`src/rtl/mem_bus_arbiter.sv`:
```
// mem_bus_arbiter: shares one memory port between the instruction-fetch side (i_*) and the
// data load/store side (d_*). One access is in flight at a time. Ties alternate between sides,
// and an access whose mem_ready never arrives is aborted after TIMEOUT+1 cycles with bus_error.
//
// Ports
//   clk, rst             clock (rising edge), asynchronous active-low reset
//   i_req, i_addr        fetch request (level, held until i_ack) and address
//   i_rdata, i_ack       fetched word and one-cycle completion pulse
//   d_re, d_we           data read / write request (level, held until d_ack; both = write)
//   d_addr, d_wdata      data address and write data
//   d_be                 data byte enables
//   d_rdata, d_ack       read data and one-cycle completion pulse
//   mem_req, mem_we      memory access in progress, write strobe
//   mem_addr, mem_wdata  memory address and write data
//   mem_be               memory byte enables
//   mem_rdata, mem_ready memory read data and completion of the current access
//   stall                a request is pending and not yet acknowledged
//   bus_error            pulses with the ack of a timed-out access
module mem_bus_arbiter #(
  parameter int unsigned ADDR_W  = 32,
  parameter int unsigned DATA_W  = 32,
  parameter int unsigned TIMEOUT = 255
) (
  input  logic                clk,
  input  logic                rst,
  input  logic                i_req,
  input  logic [ADDR_W-1:0]   i_addr,
  output logic [DATA_W-1:0]   i_rdata,
  output logic                i_ack,
  input  logic                d_re,
  input  logic                d_we,
  input  logic [ADDR_W-1:0]   d_addr,
  input  logic [DATA_W-1:0]   d_wdata,
  input  logic [DATA_W/8-1:0] d_be,
  output logic [DATA_W-1:0]   d_rdata,
  output logic                d_ack,
  output logic                mem_req,
  output logic                mem_we,
  output logic [ADDR_W-1:0]   mem_addr,
  output logic [DATA_W-1:0]   mem_wdata,
  output logic [DATA_W/8-1:0] mem_be,
  input  logic [DATA_W-1:0]   mem_rdata,
  input  logic                mem_ready,
  output logic                stall,
  output logic                bus_error
);

  localparam int unsigned BeW  = DATA_W / 8;
  localparam int unsigned CntW = (TIMEOUT > 0) ? $clog2(TIMEOUT + 1) : 1;

  typedef enum logic [1:0] {StIdle, StAccess, StResp} state_e;

  state_e state_q, state_d;

  // owner_q / last_grant_q: 1 = data side, 0 = fetch side
  logic              owner_q;
  logic              last_grant_q;
  logic [ADDR_W-1:0] addr_q;
  logic              we_q;
  logic [DATA_W-1:0] wdata_q;
  logic [BeW-1:0]    be_q;
  logic [CntW-1:0]   cnt_q;
  logic [DATA_W-1:0] rdata_q;
  logic              err_q;

  logic d_req;
  logic any_req;
  logic grant_d;
  logic timeout_hit;

  assign d_req   = d_re | d_we;
  assign any_req = i_req | d_req;
  // Under contention the side that was not served last wins.
  assign grant_d = d_req & (~i_req | ~last_grant_q);
  assign timeout_hit = (TIMEOUT != 0) && (cnt_q == CntW'(TIMEOUT));

  // State register
  always_ff @(posedge clk or negedge rst) begin
    if (!rst) begin
      state_q <= StIdle;
    end else begin
      state_q <= state_d;
    end
  end

  // Next-state logic; mem_ready takes priority over an expiring timeout.
  always_comb begin
    state_d = state_q;
    unique case (state_q)
      StIdle:   if (any_req) state_d = StAccess;
      StAccess: if (mem_ready || timeout_hit) state_d = StResp;
      StResp:   state_d = StIdle;
      default:  state_d = StIdle;
    endcase
  end

  // Access registers: latched at grant so the memory port ignores requester changes.
  always_ff @(posedge clk or negedge rst) begin
    if (!rst) begin
      owner_q      <= 1'b0;
      last_grant_q <= 1'b0;
      addr_q       <= '0;
      we_q         <= 1'b0;
      wdata_q      <= '0;
      be_q         <= '0;
      cnt_q        <= '0;
      rdata_q      <= '0;
      err_q        <= 1'b0;
    end else begin
      unique case (state_q)
        StIdle: begin
          if (any_req) begin
            owner_q <= grant_d;
            addr_q  <= grant_d ? d_addr : i_addr;
            we_q    <= grant_d & d_we;
            wdata_q <= grant_d ? d_wdata : '0;
            be_q    <= grant_d ? d_be : '1;
            cnt_q   <= '0;
            rdata_q <= '0;
            err_q   <= 1'b0;
          end
        end
        StAccess: begin
          if (mem_ready) begin
            rdata_q <= we_q ? '0 : mem_rdata;
          end else if (timeout_hit) begin
            err_q   <= 1'b1;
            rdata_q <= '0;
          end else begin
            cnt_q <= cnt_q + 1'b1;
          end
        end
        StResp: last_grant_q <= owner_q;
        default: ;
      endcase
    end
  end

  // Outputs
  always_comb begin
    mem_req   = 1'b0;
    mem_we    = 1'b0;
    mem_addr  = '0;
    mem_wdata = '0;
    mem_be    = '0;
    i_ack     = 1'b0;
    d_ack     = 1'b0;
    bus_error = 1'b0;
    unique case (state_q)
      StAccess: begin
        mem_req   = 1'b1;
        mem_we    = we_q;
        mem_addr  = addr_q;
        mem_wdata = wdata_q;
        mem_be    = be_q;
      end
      StResp: begin
        i_ack     = ~owner_q;
        d_ack     = owner_q;
        bus_error = err_q;
      end
      default: ;
    endcase
    i_rdata = i_ack ? rdata_q : '0;
    d_rdata = d_ack ? rdata_q : '0;
    // Gated by rst so the control unit never sees a stall while reset is held.
    stall   = rst & ((i_req & ~i_ack) | (d_req & ~d_ack));
  end

endmodule

```
`config.mk`:
```
export PLATFORM = ihp-sg13g2
export DESIGN_NAME = mem_bus_arbiter
export DESIGN_NICKNAME = d
export VERILOG_FILES = /design/src/rtl/mem_bus_arbiter.sv
export SDC_FILE = /design/constraint.sdc
export NUM_CORES = 1
export LEC_CHECK = 0
export BUFFER_PORTS_ARGS = -buffer_cell sg13g2_buf_2
export CAP_MARGIN = 20
export CORE_MARGIN = 22
export CORE_UTILIZATION = 45
export DETAILED_ROUTE_END_ITERATION = 12
export GPL_ROUTABILITY_DRIVEN = 0
export PLACE_DENSITY = 0.84
export SLEW_MARGIN = 20
export SYNTH_ARGS = -nofsm -noshare
export SYNTH_HDL_FRONTEND = slang
export SYNTH_SLANG_ARGS = --single-unit
```
`constraint.sdc`:
```
create_clock -name clk -period 0.99 [get_ports clk]
set_input_delay 0.099 -clock clk [delete_from_list [all_inputs] [get_ports clk]]
set_output_delay 0.099 -clock clk [all_outputs]
set_load 0.01 [all_outputs]
```
=== After elaboration in Yosys (flattened, before gate mapping) ===
Cells that the tools add are included.

* Bitwise logic cells: 14
* Muxes and demuxes: 29
* Reduce and logical (&&, ||, !) cells: 8
* $add $sub $neg: 1
* Equality and inequality tests: 9

{| class="wikitable"
|+ Operators by type and width
! operator !! number
|-
| $mux W32 || 10
|-
| $pmux W32 S2 || 1
|-
| $mux W8 || 3
|-
| $pmux W8 S2 || 1
|-
| $ne A2 B2 Y1 const B || 5
|-
| $add A8 B1 Y8 const B || 1
|-
| $eq A8 B8 Y1 const B || 1
|-
| $mux W1 || 8
|-
| $mux W4 || 2
|-
| $reduce_and A4 Y1 || 2
|-
| $and A1 B1 Y1 || 5
|-
| $not A1 Y1 || 5
|-
| $mux W2 || 2
|-
| $or A1 B1 Y1 || 4
|-
| $pmux W2 S2 || 1
|-
| $reduce_and A2 Y1 || 2
|-
| $ne A3 B3 Y1 const B || 1
|-
| $reduce_and A3 Y1 || 1
|-
| $eq A2 B1 Y1 const B || 1
|-
| $eq A2 B2 Y1 const B || 1
|-
| $logic_not A2 Y1 || 1
|-
| $pmux W1 S2 || 1
|-
| $reduce_bool A2 Y1 || 1
|-
| $logic_or A1 B1 Y1 || 1
|}

* Register bits: 114
* Output and inout bits: 138
* Bits of input ports: 138

=== Longest topological paths before layout ===
Gate-level depths: netlist of run 1.

* Word-level depth: 6
* Mapped depth: 7
* Mapped depth without buffers: 5

=== Worst setup path before layout of run 1 ===
No wires, ideal clock.

* Path type: register -> register
* Start: register cnt_q[6]
* End: register rdata_q[10]
* Arrival time: 849 ps
* Setup time: 119 ps
* Period minus slack after synthesis: 968 ps
* Slack: 22 ps
* Cell stages (with the launch flop): 7
* Buffers on the path: 2
* Cells stage by stage: dfrbpq_1 nand4_1 nor3_2 o21ai_1 buf_4 buf_8 a21o_1

* Longest elaborated chain between the ends: 3

{| class="wikitable"
|+ RTL lines
! what !! line !! source
|-
| from (decl) || 62 || <nowiki>logic [CntW-1:0] cnt_q;</nowiki>
|-
| from (signal assigned) || 130 || <nowiki>cnt_q <= cnt_q + 1'b1;</nowiki>
|-
| $eq A8 B8 Y1 || 75 || <nowiki>assign timeout_hit = (TIMEOUT != 0) && (cnt_q == CntW'(TIMEOUT));</nowiki>
|-
| $ne A3 B3 Y1 (no source line) || -- ||
|-
| $reduce_and A3 Y1 (no source line) || -- ||
|-
| to (signal assigned) || 125 || <nowiki>rdata_q <= we_q ? '0 : mem_rdata;</nowiki>
|-
| to (decl) || 63 || <nowiki>logic [DATA_W-1:0] rdata_q;</nowiki>
|}

Every way passes these cells.
A chain may end at the register's enable or synchronous reset.

=== Final worst setup path of run 1 ===
* Start: register state_q[1]
* End: output i_rdata[25]

* Longest elaborated chain between the ends: 3

{| class="wikitable"
|+ RTL lines
! what !! line !! source
|-
| from (decl) || 53 || <nowiki>state_e state_q, state_d;</nowiki>
|-
| from (signal assigned) || 80 || <nowiki>state_q <= StIdle;</nowiki>
|-
| from (signal assigned) || 82 || <nowiki>state_q <= state_d;</nowiki>
|-
| $eq A2 B2 Y1 || 149 || <nowiki>unique case (state_q)</nowiki>
|-
| $mux W1 || 149 ||
|-
| $mux W32 || 164 || <nowiki>i_rdata = i_ack ? rdata_q : '0;</nowiki>
|-
| to (decl) || 28 || <nowiki>output logic [DATA_W-1:0] i_rdata,</nowiki>
|}

Every way passes these cells.

==> metrics, run 1 <==
status complete, but fails checks; failing checks max-fanout violations, negative setup slack; hold path start d_addr[29]; syn nets 741; die area 0.0393 mm2; total track usage 0.114; starting density of the core 0.460; Ys Warns 1; DRT Pass-1 Iters 5; Worst-path clk slew 30 ps; H-tree level count 5; Syn Inst Count 603; chip height 198 um; CP max stage delay 180 ps; required time worst endpoint 890 ps; peak supply drop 19700 uV; Metal3 usage 0.166; drt wl/cell 32.8 um; Slowest-stage cell, CP dfrbpq_2; Crit Path Class flop to output port; # DRC 0; crit-path cells nor2b_2 -> nor2b_2 -> buf_8 -> buf_1 -> and2_1 -> buf_2; Final Core Density 0.810; top_reg_cell synth dfrbpq_1; CP dominant cell by count nor2b_2; Synth area leaders dfrbpq_1 (52%), mux2_1 (12%), and2_1 (11%); Row Count 40; CTS Sinks 114; # Taps 0; worst skew pair latency 360 ps; number of synthesized register bits 114; Synth area leader dfrbpq_1; most frequent cell after synthesis and2_1; total gr overflow 0; clock root buffer master buf_8; number of routed nets with antenna violations 0; CP Max Fanout 7; Metal4 WL 1830 um; vias per cell 5.68; unrepaired setup endpoints after global routing yes; Top delay family on crit path simple AND/OR/NAND/NOR gates; Hold Path Class primary input to flop; logic gate share of total power 0.393; switching share of total power 0.253; hold depth 3; period utilization 1.33; slew margin rel. 0.896; Post-Route WL 37100 um; largest net degree at the start of global routing 17; WP data arrival 1220 ps; P_sw 6.74 mW; Setup-failing EPs final 243; number of DRC markers in iteration 0 355; area grow syn2layout 75.9%; Commonest cells post-synth and2_1 (134), dfrbpq_1 (114), mux2_1 (70), nor2_1 (48); internal power 19.9 mW; final slew viol count 0; Flop pwr share 0.353; DR WL Metal3 14900 um; area share of the largest cell type after synthesis 0.521; GR Layer Usage Metal4 0.00465; vias in the first global route 6400; fmax 0.757 GHz; Post-DP HPWL 22700 um; Slew @ Worst Pin 260 ps; r2r endpoint rdata_q[31]; Buf/Inv on CP 3; CP Capture Type output port; Core Area 0.0233 mm2; Final WS setup -330 ps; Worst setup SP type flop; max_cap viols 0; reg2reg path depth 9; chip width 198 um; Final Critical Period 1320 ps; share of cells above drive strength 1 0.440; Synth cell types 27; # IOs 276; syn avg cell area 17.8 um2; GR Util Metal2 0.300; Metal2 wire length 20400 um; Diodes inserted 0; fillcell total 762; cts bufs inserted 49; R2R setup slack -210 ps; nets 1259; Seq/Total Area, Yosys 0.521; final hold viol count 0; Min-Delay Endpoint addr_q[29]; Placement Setup Slack -281 ps; first-pass GRT wire length 50200 um; global route hottest layer Metal2; clk_skew 10.5 ps; Max clock buf depth 3; Pleak 531 nW; antenna violations before repair 0; WHS 20.6 ps; max-fanout violation count 1; Pwr Density 1410 mW/mm2; Fin Setup TNS -41900 ps; Clock power frac 0.254; RR Startpoint state_q[0]; Post-Synthesis Cell Area 0.0107 mm2; IO buf count 275; vias 6437; CTS tree built
## flip-flops by register name (all words and copies together) (netlist names)
register      count
wdata_q          32
last_grant_q      1
addr_q           32
owner_q           1
rdata_q          32
err_q             1
be_q              4
we_q              1
cnt_q             8
state_q           2
## per-stage QoR
| step | cells | total power, mW | instance area [um2] |
|---|---|---|---|
| final | 1133 | 26.7 | 18900 |
| after global routing | 1133 | 27.6 | 18900 |
| after CTS | 1125 | 25.1 | 18100 |
| after detailed placement | 963 | 16.2 | 14200 |
| after global placement | 962 | 16.0 | 14200 |
| after floorplan | 603 | 13.0 | 10700 |
## power by group through the flow
stage,combinational (mW),sequential (mW),clock [mW]
2_1_floorplan,3.87,9.17,0
3_3_place_gp,6.68,9.32,0
3_5_place_dp,6.84,9.36,0
4_1_cts,9.03,9.34,6.76
5_1_grt,11.0,9.52,7.07
6_report,10.5,9.42,6.77
## cell families (layout without fill, tap and decap cells)
kind of cell,Yosys count,count (layout),synth area share
AO/OA/AOI/OAI,83,83,0.0814
buffers and inverters,86,616,0.0729
flip-flops,114,114,0.521
multiplexers,70,70,0.118
AND/OR/NAND/NOR,250,250,0.206
## cells in the final DEF, fill, tap and decap left out
cell,n
inv_8,1
and2_1,131
inv_4,1
nor2b_2,4
buf_8,99
nand3b_1,1
nor4_2,2
nor2_2,36
nand2_2,3
dlygate4sd3_1,69
dfrbpq_1,111
nand4_1,1
mux2_1,70
a21oi_2,2
a21oi_1,8
nor3_1,2
dfrbpq_2,3
nor2_1,12
nand2_1,4
nand3_1,35
nand2b_1,2
inv_1,54
buf_2,296
nor3_2,4
buf_16,40
and2_2,3
buf_1,53
o21ai_1,40
buf_4,3
or2_1,1
or4_2,1
nor2b_1,5
a21o_1,33
nor4_1,1
or3_1,1
nand2b_2,1
## final cells by class
cell class                      count  area (um2)  area share
Clock buffer                       49        1500      0.0797
Clock inverter                     14        76.2     0.00404
Inverter                           42         247      0.0131
Multi-Input combinational cell    403        4560       0.242
Sequential cell                   114        5590       0.296
Timing Repair Buffer              511        6890       0.365
## tightest hold or removal path: stages
cell and delay, ps:
buf_2 50, mux2_1 80, mux2_1 80
## worst max path at each step
| stage | cells after the start | startpoint | slack (ps) | to |
|---|---|---|---|---|
| after detailed placement | 8 | state_q[0] | -280 | be_q[3] |
| after CTS | 7 | state_q[1] | -290 | d_rdata[29] |
| final | 6 | state_q[1] | -330 | i_rdata[25] |
| after global placement | 6 | last_grant_q | -90 | addr_q[27] |
| after global routing | 6 | state_q[1] | -380 | i_rdata[22] |
| after floorplan | 6 | cnt_q[6] | 20 | rdata_q[10] |
## repair_timing
action                     in CTS  in global routing
hold buffers                   69                  0
pin swaps                      11                 23
setup buffers                  40                 15
cloned                          0                  0
resized for setup             129                 76
setup endpoints to repair     240                250
hold endpoints to repair       69                  0
## layer usage
| layer | vias to the layer above | part of all wire |
|---|---|---|
| Metal2 | 3063 | 0.55 |
| Metal3 | 247 | 0.40 |
| Metal4 | 0 | 0.049 |
| Metal1 | 3127 | - |
| Metal5 | - | 0 |
Note: power is estimated with default switching activity, not from simulation.
==> run 2, diff against run 1 <==
--- a/config.mk
+++ b/config.mk
@@ -7,10 +7,10 @@
 export LEC_CHECK = 0
 export BUFFER_PORTS_ARGS = -buffer_cell sg13g2_buf_2
 export CAP_MARGIN = 20
-export CORE_MARGIN = 22
 export CORE_UTILIZATION = 45
 export DETAILED_ROUTE_END_ITERATION = 12
 export GPL_ROUTABILITY_DRIVEN = 0
+export MAX_ROUTING_LAYER = Metal4
 export PLACE_DENSITY = 0.84
 export SLEW_MARGIN = 20
 export SYNTH_ARGS = -nofsm -noshare
==> metrics, run 2 (synthesis gave the netlist of run 1 again) <==
Post-DP HPWL 21400 um (was 22700 um); die area 0.0359 mm2 (was 0.0393 mm2); # Taps 0 (unchanged); CTS tree built (unchanged); number of DRC markers in iteration 0 413 (was 355); Max clock buf depth 3 (unchanged); Diodes inserted 0 (unchanged); antenna violations before repair 0 (unchanged); Final Critical Period 1360 ps (was 1320 ps); IO buf count 275 (unchanged); slew margin rel. 0.907 (was 0.896); nets 1250 (was 1259); Top delay family on crit path simple AND/OR/NAND/NOR gates (unchanged); peak supply drop 37800 uV (was 19700 uV); cts bufs inserted 49 (unchanged); CP Capture Type output port (unchanged); final slew viol count 0 (unchanged); vias per cell 5.76 (was 5.68); starting density of the core 0.460 (unchanged); total gr overflow 0 (unchanged); Row Count 40 (unchanged); max_cap viols 0 (unchanged); Crit Path Class flop to output port (unchanged); CP max stage delay 190 ps (was 180 ps); worst skew pair latency 370 ps (was 360 ps); Buf/Inv on CP 3 (unchanged); fillcell total 795 (was 762); CP dominant cell by count nor2b_2 (unchanged); Worst-path clk slew 20 ps (was 30 ps); drt wl/cell 31.0 um (was 32.8 um); commonest non-fill, non-tap cell in the layout buf_2 (unchanged); Core Area 0.0233 mm2 (unchanged); chip width 189 um (was 198 um); clk_skew 18.3 ps (was 10.5 ps); vias in the first global route 6485 (was 6400); Post-Route WL 34900 um (was 37100 um); crit-path cells nor2b_2 -> nor2b_2 -> buf_8 -> buf_16 -> and2_1 -> buf_2 (was nor2b_2 -> nor2b_2 -> buf_8 -> buf_1 -> and2_1 -> buf_2); WP data arrival 1260 ps (was 1220 ps); largest net degree at the start of global routing 17 (unchanged); Setup-failing EPs final 236 (was 243); Slowest-stage cell, CP nor2b_2 (was dfrbpq_2); DR WL Metal3 13800 um (was 14900 um); Hold Path Class primary input to async pin (was primary input to flop); WHS 20.3 ps (was 20.6 ps); share of cells above drive strength 1 0.431 (was 0.440); # IOs 276 (unchanged); DRT Pass-1 Iters 5 (unchanged); Pwr Density 1390 mW/mm2 (was 1410 mW/mm2); Final WS setup -370 ps (was -330 ps); Final Core Density 0.808 (was 0.810); unrepaired setup endpoints after global routing yes (unchanged); # DRC 0 (unchanged); Metal2 wire length 19500 um (was 20400 um); H-tree level count 5 (unchanged); first-pass GRT wire length 49200 um (was 50200 um); period utilization 1.37 (was 1.33); CTS Sinks 114 (unchanged); CP Max Fanout 8 (was 7); number of routed nets with antenna violations 0 (unchanged); fmax 0.735 GHz (was 0.757 GHz); chip height 189 um (was 198 um); Pleak 529 nW (was 531 nW); required time worst endpoint 890 ps (about the same); placed inst area 0.0142 mm2 (about the same); failing checks max-fanout violations, negative setup slack (unchanged); Metal4 WL 1600 um (was 1830 um); final hold viol count 0 (unchanged); most frequent cells in the layout buf_2 (292), and2_1 (131), dfrbpq_1 (110) (was buf_2 (296), and2_1 (131), dfrbpq_1 (111)); clock root buffer master buf_8 (unchanged); vias 6470 (was 6437); total track usage 0.167 (was 0.114); Slew @ Worst Pin 233 ps (was 260 ps); max-fanout violation count 1 (unchanged); Finished Cell Area 0.0188 mm2 (was 0.0189 mm2); status complete, but fails checks (unchanged); Worst setup SP type flop (unchanged); area grow syn2layout 75.5% (was 75.9%); Regs by FF count addr_q: 32 flops, rdata_q: 32 flops, wdata_q: 32 flops (unchanged)
[run 2: cell types whose count changed in the layout (fill, tap and decap cells not counted), sizes merged]
cell | before | now
buf | 491 | 480
dlygate4sd3 | 69 | 71
[run 2: metal layers]
metal	share of wire	global-route usage
Metal2	0.56	0.319
Metal3	0.39	0.173
Metal4	0.046	0.00609
Metal5	0	-
[run 2: final timing paths]
path / startpoint / endpoint / slack (ps) / depth (start not counted)
min: rst / addr_q[21] / 20 / 1
max in group asynchronous: rst / rdata_q[13] / 620 / 3
min reg2reg: err_q / err_q / 300 / 2
max: state_q[1] / i_rdata[22] / -370 / 6
max reg2reg: state_q[1] / rdata_q[3] / -170 / 9
min in group clk: d_addr[31] / addr_q[31] / 20 / 3
[run 2: what timing repair did]
action / CTS / global route
endpoints found under the setup margin: 237 / 250
endpoints found under the hold margin: 69 / 2
hold buffers: 69 / 2
setup buffers: 21 / 22
pin swaps: 37 / 13
resized for setup: 128 / 53
[run 2: area by class of cell]
class / instances / area, um2 / area share
multi-input cells: 403 / 4540 / 0.241
repair buffers: 502 / 6870 / 0.365
clock inverters: 14 / 76.2 / 0.00405
clock buffers: 49 / 1500 / 0.0799
flip-flops and latches: 114 / 5590 / 0.297
inverters: 42 / 240 / 0.0127
[run 2: through the flow]
step / total power, mW / worst slack, ps / std cells / TNS (ps)
2_1_floorplan: 13.0 / 21.8 / 603 / 0
3_3_place_gp: 15.9 / -36.5 / 955 / -1980
3_5_place_dp: 16.1 / -243 / 956 / -5740
4_1_cts: 25.0 / -340 / 1105 / -40580
5_1_grt: 27.2 / -469 / 1124 / -65320
6_report: 26.2 / -370 / 1124 / -44980
[run 2: worst register-to-register path, stage by stage (launching register included)]
cell	delay [ps]
dfrbpq_1	180
nand2b_2	150
buf_1	110
buf_8	80
nor3_2	90
buf_8	130
buf_8	80
buf_16	70
and2_1	80
a21o_1	70
[run 2: power breakdown]
group	switching (mW)	internal [mW]
Sequential	0.633	8.77
Clock	1.89	4.82
Combinational	3.98	6.12
Total	6.51	19.7
